[src/rtl/regfile_pkg.sv]
// Shared definitions for the register-file access controller.
// The optional macro WR_BYPASS_EN (used in regfile_ctrl) adds same-cycle write forwarding.
package regfile_pkg;

    localparam int ADDR_W   = 4;
    localparam int DATA_W   = 8;
    localparam int DEPTH    = 16;
    localparam int ZERO_REG = 0;

    typedef enum logic {
        S_CLEAR = 1'b0,
        S_RUN   = 1'b1
    } state_t;

endpackage

[src/rtl/rf_wr_arb.sv]
// Fixed-priority 2:1 writeback arbiter: port 0 always wins over port 1.
// Purely combinational; the winner's address and data are muxed out.
module rf_wr_arb #(
    parameter int ADDR_W = 4,
    parameter int DATA_W = 8
) (
    input  logic              req0,
    input  logic [ADDR_W-1:0] addr0,
    input  logic [DATA_W-1:0] data0,
    input  logic              req1,
    input  logic [ADDR_W-1:0] addr1,
    input  logic [DATA_W-1:0] data1,
    output logic              gnt0,
    output logic              gnt1,
    output logic              win_valid,
    output logic [ADDR_W-1:0] win_addr,
    output logic [DATA_W-1:0] win_data
);

    // Grant and mux: port 0 wins whenever it requests.
    always_comb begin
        gnt0      = 1'b0;
        gnt1      = 1'b0;
        win_valid = 1'b0;
        win_addr  = addr1;
        win_data  = data1;
        if (req0) begin
            gnt0      = 1'b1;
            win_valid = 1'b1;
            win_addr  = addr0;
            win_data  = data0;
        end else if (req1) begin
            gnt1      = 1'b1;
            win_valid = 1'b1;
        end
    end

endmodule

[src/rtl/regfile_ctrl.sv]
// Access controller for a 2-read/1-write register file built from two
// dual-port RAM copies (1-cycle read latency). Clears the RAM after reset,
// arbitrates two writeback ports, pipelines paired reads, forces r0 to zero.
// Optional macro WR_BYPASS_EN: forward a write granted in the same cycle as
// a read to that read's returned data.
//
// Handshakes: a writeback port is accepted in the cycle its wbX_gnt is high
// (req held stable until then); a read is accepted in any cycle with
// rd_req && ready and its data is valid exactly one cycle later with rd_ack.
module regfile_ctrl
    import regfile_pkg::*;
#(
    parameter int ADDR_W = regfile_pkg::ADDR_W,
    parameter int DATA_W = regfile_pkg::DATA_W,
    parameter int DEPTH  = regfile_pkg::DEPTH
) (
    input  logic              clk,
    input  logic              aclr_n,
    input  logic              wb0_req,
    input  logic [ADDR_W-1:0] wb0_addr,
    input  logic [DATA_W-1:0] wb0_data,
    output logic              wb0_gnt,
    input  logic              wb1_req,
    input  logic [ADDR_W-1:0] wb1_addr,
    input  logic [DATA_W-1:0] wb1_data,
    output logic              wb1_gnt,
    input  logic              rd_req,
    input  logic [ADDR_W-1:0] rd_addr_1,
    input  logic [ADDR_W-1:0] rd_addr_2,
    output logic              rd_ack,
    output logic [DATA_W-1:0] rd_data_1,
    output logic [DATA_W-1:0] rd_data_2,
    output logic              ready,
    output logic              ram_aclr,
    output logic              ram_wren,
    output logic [ADDR_W-1:0] ram_wraddress,
    output logic [DATA_W-1:0] ram_data,
    output logic              ram_rden_1,
    output logic              ram_rden_2,
    output logic [ADDR_W-1:0] ram_rdaddress_1,
    output logic [ADDR_W-1:0] ram_rdaddress_2,
    input  logic [DATA_W-1:0] ram_q_1,
    input  logic [DATA_W-1:0] ram_q_2,
    output state_t            dbg_state
);

    localparam logic [ADDR_W-1:0] ZERO_ADDR = ADDR_W'(ZERO_REG);
    localparam logic [ADDR_W-1:0] LAST_ADDR = ADDR_W'(DEPTH - 1);

    state_t              state, state_nxt;
    logic [ADDR_W-1:0]   clr_cnt;
    logic                win_valid;
    logic [ADDR_W-1:0]   win_addr;
    logic [DATA_W-1:0]   win_data;
    logic                rd_accept;
    logic                rd_pend;
    logic [ADDR_W-1:0]   rd_a1_q, rd_a2_q;
    logic [DATA_W-1:0]   hold_1, hold_2;
    logic [DATA_W-1:0]   rd_val_1, rd_val_2;

    assign ram_aclr  = ~aclr_n;
    assign ready     = (state == S_RUN);
    assign dbg_state = state;

    // State register and clear-address counter.
    always_ff @(posedge clk or negedge aclr_n) begin
        if (!aclr_n) begin
            state   <= S_CLEAR;
            clr_cnt <= '0;
        end else begin
            state <= state_nxt;
            if (state == S_CLEAR) clr_cnt <= clr_cnt + 1'b1;
        end
    end

    // Next state: leave the clear sweep after the last address; run forever.
    always_comb begin
        state_nxt = state;
        case (state)
            S_CLEAR: if (clr_cnt == LAST_ADDR) state_nxt = S_RUN;
            S_RUN:   state_nxt = S_RUN;
            default: state_nxt = S_CLEAR;
        endcase
    end

    rf_wr_arb #(
        .ADDR_W (ADDR_W),
        .DATA_W (DATA_W)
    ) u_arb (
        .req0      (wb0_req & ready),
        .addr0     (wb0_addr),
        .data0     (wb0_data),
        .req1      (wb1_req & ready),
        .addr1     (wb1_addr),
        .data1     (wb1_data),
        .gnt0      (wb0_gnt),
        .gnt1      (wb1_gnt),
        .win_valid (win_valid),
        .win_addr  (win_addr),
        .win_data  (win_data)
    );

    // Write port: clear sweep owns it until ready, then the arbiter winner; r0 writes dropped.
    always_comb begin
        ram_wren      = 1'b0;
        ram_wraddress = win_addr;
        ram_data      = win_data;
        if (!ready) begin
            ram_wren      = 1'b1;
            ram_wraddress = clr_cnt;
            ram_data      = '0;
        end else begin
            ram_wren = win_valid && (win_addr != ZERO_ADDR);
        end
    end

    assign rd_accept       = rd_req & ready;
    assign ram_rden_1      = rd_accept;
    assign ram_rden_2      = rd_accept;
    assign ram_rdaddress_1 = rd_addr_1;
    assign ram_rdaddress_2 = rd_addr_2;

    // Read pipeline: remember which addresses were issued so r0 can be forced next cycle.
    always_ff @(posedge clk or negedge aclr_n) begin
        if (!aclr_n) begin
            rd_pend <= 1'b0;
            rd_a1_q <= '0;
            rd_a2_q <= '0;
        end else begin
            rd_pend <= rd_accept;
            if (rd_accept) begin
                rd_a1_q <= rd_addr_1;
                rd_a2_q <= rd_addr_2;
            end
        end
    end

`ifdef WR_BYPASS_EN
    logic              byp_v_q;
    logic [ADDR_W-1:0] byp_a_q;
    logic [DATA_W-1:0] byp_d_q;

    // Capture the write committed alongside a read so the read can see it.
    always_ff @(posedge clk or negedge aclr_n) begin
        if (!aclr_n) begin
            byp_v_q <= 1'b0;
            byp_a_q <= '0;
            byp_d_q <= '0;
        end else begin
            byp_v_q <= ready && ram_wren;
            byp_a_q <= ram_wraddress;
            byp_d_q <= ram_data;
        end
    end

    // Returned value: r0 is zero, a matching same-cycle write wins, else RAM.
    always_comb begin
        rd_val_1 = ram_q_1;
        rd_val_2 = ram_q_2;
        if (rd_a1_q == ZERO_ADDR)                  rd_val_1 = '0;
        else if (byp_v_q && rd_a1_q == byp_a_q)    rd_val_1 = byp_d_q;
        if (rd_a2_q == ZERO_ADDR)                  rd_val_2 = '0;
        else if (byp_v_q && rd_a2_q == byp_a_q)    rd_val_2 = byp_d_q;
    end
`else
    // Returned value: r0 is zero, else RAM (old data on a same-cycle write).
    always_comb begin
        rd_val_1 = ram_q_1;
        rd_val_2 = ram_q_2;
        if (rd_a1_q == ZERO_ADDR) rd_val_1 = '0;
        if (rd_a2_q == ZERO_ADDR) rd_val_2 = '0;
    end
`endif

    assign rd_ack    = rd_pend;
    assign rd_data_1 = rd_pend ? rd_val_1 : hold_1;
    assign rd_data_2 = rd_pend ? rd_val_2 : hold_2;

    // Hold the last returned data while no acknowledge is pending.
    always_ff @(posedge clk or negedge aclr_n) begin
        if (!aclr_n) begin
            hold_1 <= '0;
            hold_2 <= '0;
        end else if (rd_pend) begin
            hold_1 <= rd_val_1;
            hold_2 <= rd_val_2;
        end
    end

endmodule

[config.mk]
export PLATFORM = ihp-sg13g2
export DESIGN_NAME = regfile_ctrl
export DESIGN_NICKNAME = d
export VERILOG_FILES = /design/src/rtl/regfile_pkg.sv /design/src/rtl/rf_wr_arb.sv /design/src/rtl/regfile_ctrl.sv
export SDC_FILE = /design/constraint.sdc
export NUM_CORES = 1
export LEC_CHECK = 0
export BUFFER_PORTS_ARGS = -buffer_cell sg13g2_buf_2
export CORE_UTILIZATION = 45
export CTS_BUF_LIST = sg13g2_buf_8
export CTS_CLUSTER_DIAMETER = 150
export DETAILED_ROUTE_END_ITERATION = 10
export GPL_TIMING_DRIVEN = 0
export PLACE_DENSITY = 0.86
export SLEW_MARGIN = 10
export SYNTH_ARGS = -nofsm -noshare
export SYNTH_HDL_FRONTEND = slang
export SYNTH_SLANG_ARGS = --single-unit
[constraint.sdc]
create_clock -name clk -period 1.15 [get_ports clk]
set_clock_uncertainty 0.15 [all_clocks]
set_input_delay 0.115 -clock clk [delete_from_list [all_inputs] [get_ports clk]]
set_output_delay 0.115 -clock clk [all_outputs]
set_load 0.05 [all_outputs]
==> flow_summary.json, run 1 <==
{
  "status": "finished with violations",
  "violations": "setup timing",
  "area_growth_pct": 85.0,
  "vdd_drop_max_v": 0.00938,
  "grt_setup_unrepaired": "yes",
  "cts_root_buf": "buf_8",
  "nets": 368,
  "insertion_delay_ns": 0.17,
  "start_kind": "flip-flop",
  "drv_cap": 0,
  "wl_per_cell_microns": 29.3,
  "vias": 1792,
  "cts_made_buffers": 9,
  "dpl.hpwl_mm": 5.53,
  "clk_pin_slew_worst_paths_ns": 0.02,
  "crit_path_end_kind": "primary output",
  "ant_nets": 0,
  "portBuffers": 96,
  "clockBufferDepth": 2,
  "post-place-ws_ns": -0.0925,
  "seq_area_frac_synth": 0.550,
  "hold_path.class": "primary input to flip-flop",
  "synth_area_leaders": "dfrbpq_1, a22oi_1, mux2_1",
  "critPathArrivalTime_ns": 0.97,
  "cp.required_ns": 0.88,
  "synth_top_cell_by_area": "dfrbpq_1",
  "rows": 20,
  "track_usage": 0.0875,
  "ios": 98,
  "clock_sinks": 30,
  "crit_chain": "inv_2, buf_8, nor2_2, buf_1, a22oi_1, inv_2, buf_8",
  "grt_pass1_vias": 1568,
  "leakage_nw": 121,
  "die_area_sq_mm": 0.0126,
  "endpoint": "rd_data_1[3]",
  "slew_violations": 0,
  "die_y_microns": 112,
  "period_share": 1.07,
  "synth_top_area_share": 0.550,
  "synth-seq-cells": 30,
  "rrSetupSlack_ns": 0.01,
  "critPathMaxStageDelay_ns": 0.19,
  "syn_inst": 156,
  "setup_viol": 18,
  "firstDrtPassIters": 4,
  "final_cells": 320,
  "yosys_warnings": 1,
  "fin_crit_ns": 1.24,
  "fmax_mhz": 809,
  "core_area_sq_mm": 0.00581,
  "start_util": 0.460,
  "r2r_start": "rd_ack",
  "grt_pass1_wl_mm": 11.6,
  "n_fill_cell": 177,
  "place_inst": 263,
  "setup_slack_ns": -0.0855,
  "setup.worst_path.class": "flip-flop to primary output",
  "drt_iter0_markers": 168,
  "antenna_found_initial": 0,
  "gp_congestion": 0.507,
  "synth_nets": 209,
  "power.density_mw_per_mm2": 646,
  "drv_fanout": 0,
  "routed_wl_mm": 9.38,
  "r2r_cells": 8,
  "cts_max_level": 3,
  "worstMarginPinSlew_ns": 0.228,
  "r2r_end": "hold_1[5]",
  "cp-startpoint": "rd_ack",
  "max_slew_margin": 0.909,
  "grt_overflow": 0,
  "synth_cell_types": 24,
  "final_layout_size_suffix_gt1_frac": 0.513,
  "post_drt_via_cell_ratio": 5.60,
  "synth_area_sq_mm": 0.00267,
  "drc": 0,
  "n_antenna_cell": 0,
  "cts_tree": "built",
  "hold_viol": 0,
  "postSynthAreaPerCell_sq_um": 17.1,
  "slowest_stage": "dfrbpq_2",
  "critPathMaxFanout": 8,
  "grt_max_degree": 9,
  "fp.dieW_microns": 112,
  "nWellTaps": 0
}
-- state kept, by name, indices dropped and copies added (netlist names) --
register / cells
clr_cnt: 4
dbg_state: 1
hold_1: 8
hold_2: 8
rd_a1_q: 4
rd_a2_q: 4
rd_ack: 1
-- cell usage after synthesis --
library cell / n
a22oi_1: 16
buf_1: 12
dfrbpq_1: 30
buf_2: 3
buf_16: 1
buf_8: 1
inv_1: 21
o21ai_1: 4
mux2_1: 8
inv_2: 1
a21oi_2: 1
mux2_2: 1
xnor2_1: 4
nor4_1: 2
and2_1: 3
nand2_1: 20
nor2_1: 6
nand3_1: 2
and2_2: 1
nor3_1: 1
and3_1: 1
or3_1: 1
nor2_2: 2
a21oi_1: 14
-- how the worst min path moves through the flow --
stage / start / end / depth (start not counted)
2_1_floorplan: aclr_n / clr_cnt[0] / 0
3_3_place_gp: clr_cnt[0] / clr_cnt[0] / 1
3_5_place_dp: clr_cnt[0] / clr_cnt[0] / 1
4_1_cts: rd_addr_2[1] / rd_a2_q[1] / 2
5_1_grt: rd_addr_2[1] / rd_a2_q[1] / 2
6_report: rd_addr_2[1] / rd_a2_q[1] / 2
-- cells in the final DEF (no fill, tap or decap), drive strengths merged, types with 6 or more instances in the layout --
cell type and n:
dlygate4sd3 6, dfrbpq 30, a22oi 16, mux2 9, buf 168, nor2 8
a21oi 15, nand2 20, inv 29
-- per-layer routing --
layer   vias up  GRT usage  routed length (microns)
Metal4        0    0.00462                      677
Metal2      840      0.279                     5790
Metal5        -          0                        0
Metal1      859          -                        -
Metal3       93     0.0920                     2910
-- critical path: cells and delay by family (launching register included) --
family	cells	cell delay [ns]
compound gates	1	0.06
flops	1	0.19
simple gates	1	0.17
buf+inv	5	0.39
-- area by class of cell --
class,count,area [sq um],area share
clock inverter,7,38.1,0.00771
inverter,22,152,0.0308
multi-input combinational,87,982,0.199
buffer,17,232,0.0470
clock buffer,9,212,0.0429
sequential,30,1480,0.299
timing repair buffer,148,1850,0.374
-- power by group --
group	switching, W	internal (W)
clock network	0.000329	0.000591
logic	0.000394	0.000355
registers	0.0000276	0.00150
total	0.000750	0.00244
-- cells by family after synthesis --
group / Yosys count / share of synthesized area
AOI/OAI and AO/OA: 35 / 0.132
xor gates and xnor gates: 4 / 0.0217
buffers and inverters: 39 / 0.114
DFF: 30 / 0.550
muxes: 9 / 0.0618
and+or+nand+nor: 39 / 0.121
-- repair_timing --
action	in CTS	in global routing
cloned	0	0
endpoints found under the setup margin	31	33
hold endpoints to repair	6	0
gates resized for setup	74	28
setup buffers	17	19
hold buffers	6	0
pin swaps	16	18
-- per-stage QoR --
step / TNS [ns] / power, W / hold WS (ns) / instance area, sq um / utilization
2_1_floorplan: -0.169 / 0.00184 / 0.0620 / 2710 / -
3_3_place_gp: 0 / 0.00202 / 0.142 / 3580 / 0.616
3_5_place_dp: -0.672 / 0.00204 / 0.141 / 3660 / 0.630
4_1_cts: -0.498 / 0.00310 / 0.00193 / 4610 / 0.794
5_1_grt: -2.58 / 0.00328 / 0.0211 / 4940 / 0.852
6_report: -0.790 / 0.00319 / 0.0186 / 4940 / 0.852
Power figures use the tool's default switching activity.
==> run 2: changes to the inputs <==
--- a/constraint.sdc
+++ b/constraint.sdc
@@ -4,2 +4,2 @@
 set_output_delay 0.115 -clock clk [all_outputs]
-set_load 0.05 [all_outputs]
+set_load 0.01 [all_outputs]
==> run 2 against run 1 <==
  * The flow still finishes with violations (setup timing)
  * Non-clock buffer count shrank 8
  * First-iteration DRC count shrank 40%
  * Sequential power is essentially flat
  * Routed wire length shrank 19%
  * Largest power group unchanged
  * Total power shrank 12%
  * Hold slack lost 0.012 ns
  * Register-to-register slack gained 0.04 ns
  * Global-route usage shrank 0.66 points
  * Combinational power shrank 45%
  * Sequential share of layout area grew 4.5 points
  * Maximum frequency shrank 1.8%
==> flow_summary.json, run 2 (synthesis gave the netlist of run 1 again) <==
{
  "status": "finished with violations",
  "violations": "setup timing",
  "rows": 20,
  "portBuffers": 96,
  "area_growth_pct": 60.8,
  "critPathTopFamily": "simple AND/OR/NAND/NOR gates",
  "cts_tree": "built",
  "grt_pass1_wl_mm": 10.9,
  "n_antenna_cell": 0,
  "firstDrtPassIters": 4,
  "routed_wl_mm": 7.55,
  "grt_setup_unrepaired": "yes",
  "grt_overflow": 0,
  "power.density_mw_per_mm2": 651,
  "post_drt_via_cell_ratio": 5.13,
  "leakage_nw": 136,
  "vdd_drop_max_v": 0.00265,
  "fin_crit_ns": 1.26,
  "r2r_end": "hold_2[0]",
  "critPathMaxFanout": 8,
  "setup_viol": 8,
  "dpl.hpwl_mm": 5.74,
  "holdWs_ns": 0.00684,
  "crit_path_end_kind": "primary output",
  "nWellTaps": 0,
  "die_area_sq_mm": 0.0126,
  "cts_max_level": 3,
  "critPathArrivalTime_ns": 0.99,
  "crit_chain": "nor4_2, nor2_2, a22oi_1, inv_1, buf_2",
  "slowest_stage": "dfrbpq_2",
  "grt_pass1_vias": 1628,
  "r2r_start": "rd_a2_q[3]",
  "clk_pin_slew_worst_paths_ns": 0.02,
  "cp.required_ns": 0.88,
  "slew_violations": 0,
  "use_metal2": 0.198,
  "fmax_mhz": 795,
  "nets": 360,
  "final_cells": 307,
  "vias": 1576,
  "cts_made_buffers": 9,
  "wl_per_cell_microns": 24.6,
  "cp_num_buf_inv": 2,
  "rrSetupSlack_ns": 0.05,
  "drv_fanout": 0,
  "metal4_usage": 0,
  "multi_input_area_sq_um": 920,
  "max_slew_margin": 0.910,
  "reg_top3": "hold_1: 8 flops, hold_2: 8 flops",
  "crit_cells": 5,
  "top_usage_layer": "Metal2",
  "setup_slack_ns": -0.108,
  "cp-startpoint": "rd_a2_q[3]",
  "endpoint": "rd_data_2[1]",
  "hold_viol": 0,
  "cts_root_buf": "buf_8",
  "n_fill_cell": 250,
  "clock_sinks": 30,
  "drt_iter0_markers": 100,
  "final_cell_mix": "buf_2, buf_1, dfrbpq_1",
  "gp_congestion": 0.585,
  "ios": 98,
  "drv_cap": 0,
  "insertion_delay_ns": 0.16,
  "post-place-ws_ns": -0.0572,
  "setup.worst_path.class": "flip-flop to primary output",
  "layout_commonest_cell": "buf_2",
  "final_layout_size_suffix_gt1_frac": 0.433,
  "die_y_microns": 112,
  "fp.dieW_microns": 112,
  "critPathMaxStageDelay_ns": 0.19,
  "clockBufferDepth": 2,
  "core_area_sq_mm": 0.00581,
  "start_util": 0.460,
  "r2r_cells": 6,
  "period_share": 1.09,
  "worstMarginPinSlew_ns": 0.225,
  "start_kind": "flip-flop",
  "grt_max_degree": 9,
  "ant_nets": 0,
  "place_inst": 265,
  "antenna_found_initial": 0,
  "hold_path.class": "primary input to flip-flop",
  "grtUsagemetal3": 0.133,
  "regArea_sq_mm": 0.00148,
  "track_usage": 0.0810,
  "drc": 0
}
## run 2: final cells by class
type                    count  area share
plain buffers              16      0.0447
clock buffers               9      0.0494
clock inverters             2     0.00253
inverters                  22      0.0295
multi-input cells          87       0.214
repair buffers            141       0.315
flip-flops and latches     30       0.344
## run 2: power breakdown
part           switching [W]  internal (W)
Sequential         0.0000251       0.00150
Combinational       0.000185      0.000227
Clock               0.000285      0.000577
## run 2: repair_timing
item                                   CTS  global route
pin swaps                               10            18
gates resized for setup                 17            10
setup buffers                            4            18
endpoints found under the hold margin    9             1
setup endpoints to repair               30            29
hold buffers                             9             1
gates cloned                             0             0
## run 2: layer usage
layer / share of wire / wire (microns) / vias to the layer above
Metal4: 0.019 / 147 / 4
Metal2: 0.51 / 3830 / 699
Metal1: - / - / 835
Metal5: 0.00040 / 3 / -
Metal3: 0.47 / 3560 / 38
## run 2: metrics by stage
step | total power, W | setup TNS [ns] | area, sq um | utilization
final | 0.00280 | -0.328 | 4300 | 0.740
after global routing | 0.00289 | -1.08 | 4300 | 0.740
after CTS | 0.00276 | -0.0196 | 4120 | 0.709
after detailed placement | 0.00186 | -0.396 | 3640 | 0.627
after global placement | 0.00184 | 0 | 3540 | 0.610
after floorplan | 0.00167 | 0 | 2670 | -
## run 2: worst reg2reg max path, stage delays in order, from the launching register on
cell and delay [ns]:
dfrbpq_2 0.19, nor4_2 0.19, nor2_2 0.13, a22oi_1 0.10, inv_1 0.06, buf_1 0.08
buf_1 0.08
## run 2: how the worst min path moves through the flow
stage / start / end / slack (ns) / cells past startpoint
2_1_floorplan: aclr_n / clr_cnt[0] / 0.06 / 0
3_3_place_gp: clr_cnt[0] / clr_cnt[0] / 0.13 / 1
3_5_place_dp: clr_cnt[2] / clr_cnt[2] / 0.14 / 1
4_1_cts: rd_addr_1[3] / rd_a1_q[3] / 0.002 / 2
5_1_grt: rd_addr_2[1] / rd_a2_q[1] / 0.004 / 2
6_report: rd_addr_2[1] / rd_a2_q[1] / 0.007 / 2
==> run 3: changes to the inputs <==
clock period = 1.3 ns   (was 1.15 ns; I/O delays follow)
==> run 3 against run 2 <==
  * The run now ends clean
  * Hold slack improved by 0.0029 ns
  * First-iteration DRC count fell by 26%
  * Via count fell by 10%
  * Cell count fell by 9.8%
  * Sequential share of layout area rose by 3.1 points
==> flow_summary.json, run 3 (synthesis gave the netlist of run 1 again) <==
{
  "status": "complete, no violations",
  "gp_congestion": 0.585,
  "grt_setup_unrepaired": "no",
  "start_kind": "flip-flop",
  "layout_commonest_cell": "buf_2",
  "fin_crit_ns": 1.20,
  "nWellTaps": 0,
  "postCtsSetupBuffers": 0,
  "core_area_sq_mm": 0.00581,
  "setup_viol": 0,
  "hold_viol": 0,
  "final_layout_size_suffix_gt1_frac": 0.448,
  "clock_sinks": 30,
  "vdd_drop_max_v": 0.00373,
  "drc": 0,
  "drv_fanout": 0,
  "metal4_length_microns": 56,
  "grt_max_degree": 9,
  "cts_root_buf": "buf_8",
  "fp.dieW_microns": 112,
  "wl_metal2_mm": 3.30,
  "grt_pass1_wl_mm": 10.3,
  "drt_iter0_markers": 74,
  "slew_violations": 0,
  "critPathArrivalTime_ns": 0.92,
  "ant_nets": 0,
  "clk_pin_slew_worst_paths_ns": 0.02,
  "cts_tree": "built",
  "n_antenna_cell": 0,
  "die_y_microns": 112,
  "rows": 20,
  "hold_path.class": "primary input to flip-flop",
  "routed_wl_mm": 6.71,
  "dpl.hpwl_mm": 5.74,
  "cts_made_buffers": 9,
  "nets": 330,
  "area_growth_pct": 46.7,
  "critPathMaxFanout": 8,
  "cp.required_ns": 1.02,
  "worstMarginPinSlew_ns": 0.221,
  "drv_cap": 0,
  "clockBufferDepth": 2,
  "leakage_nw": 150,
  "crit_path_end_kind": "primary output",
  "ios": 98,
  "track_usage": 0.0758,
  "grt_pass1_vias": 1562,
  "setup-tns-final_ns": 0,
  "final_cell_mix": "buf_2, dfrbpq_1, inv_1",
  "die_area_sq_mm": 0.0126,
  "power_w": 0.00240,
  "insertion_delay_ns": 0.16,
  "antenna_found_initial": 0,
  "firstDrtPassIters": 4,
  "cts_max_level": 3,
  "period_share": 0.927,
  "setup.worst_path.class": "flip-flop to primary output",
  "start_util": 0.460,
  "vias": 1412,
  "rrSetupSlack_ns": 0.36,
  "grt_overflow": 0,
  "post_drt_via_cell_ratio": 5.10,
  "reg_top3": "hold_1: 8 flops, hold_2: 8 flops",
  "portBuffers": 96,
  "power.density_mw_per_mm2": 612,
  "max_slew_margin": 0.912,
  "fmax_mhz": 830,
  "routed-wl-metal3_mm": 3.35,
  "wl_per_cell_microns": 24.2
}
[run 3: final timing paths]
| kind | from | end | depth (start not counted) |
|---|---|---|---|
| min in group asynchronous | aclr_n | hold_2[6] | 3 |
| max in group asynchronous | aclr_n | clr_cnt[1] | 4 |
| setup reg to reg | rd_ack | hold_2[5] | 6 |
| hold reg to reg | clr_cnt[2] | clr_cnt[2] | 1 |
| hold / removal | ram_q_1[4] | hold_1[4] | 3 |
| setup / recovery | rd_ack | rd_data_2[5] | 7 |
[run 3: critical path: stages (launching register included)]
cell and delay, ns:
dfrbpq_1 0.18, inv_2 0.04, buf_4 0.11, buf_2 0.10, buf_4 0.12, a22oi_1 0.07
inv_1 0.06, buf_2 0.09
[run 3: where the power goes]
part	internal (W)	switching [W]	total, W
clock network	0.000510	0.000244	0.000755
logic	0.000161	0.000144	0.000305
registers	0.00132	0.0000208	0.00134
total	0.00199	0.000409	0.00240
[run 3: what timing repair did]
item	4_1_cts	5_1_grt
hold buffers	1	0
resized for setup	2	8
endpoints found under the hold margin	1	0
endpoints found under the setup margin	8	27
[run 3: area by class of cell]
class                      count  area (sq um)
fill                         287          1890
sequential                    30          1470
timing repair buffer         110          1000
multi-input combinational     87           920
clock buffer                   9           212
buffer                        17           183
inverter                      22           122
clock inverter                 2          10.9
[run 3: layer usage]
metal	global-route usage	part of all wire	vias to the layer above
Metal4	0	0.0083	4
Metal1	-	-	772
Metal5	0	0.00045	-
Metal2	0.178	0.49	615
Metal3	0.131	0.50	21
[run 3: through the flow]
step / area [sq um] / utilization / hold WS [ns] / cells / worst slack, ns
floorplan: 2670 / - / 0.0770 / 156 / 0.389
global placement: 3540 / 0.610 / 0.135 / 252 / 0.246
detailed placement: 3640 / 0.627 / 0.144 / 265 / 0.0778
CTS: 3880 / 0.668 / 0.00309 / 277 / 0.0124
global route: 3920 / 0.675 / 0.00965 / 277 / 0.0170
finish: 3920 / 0.675 / 0.00974 / 277 / 0.0951
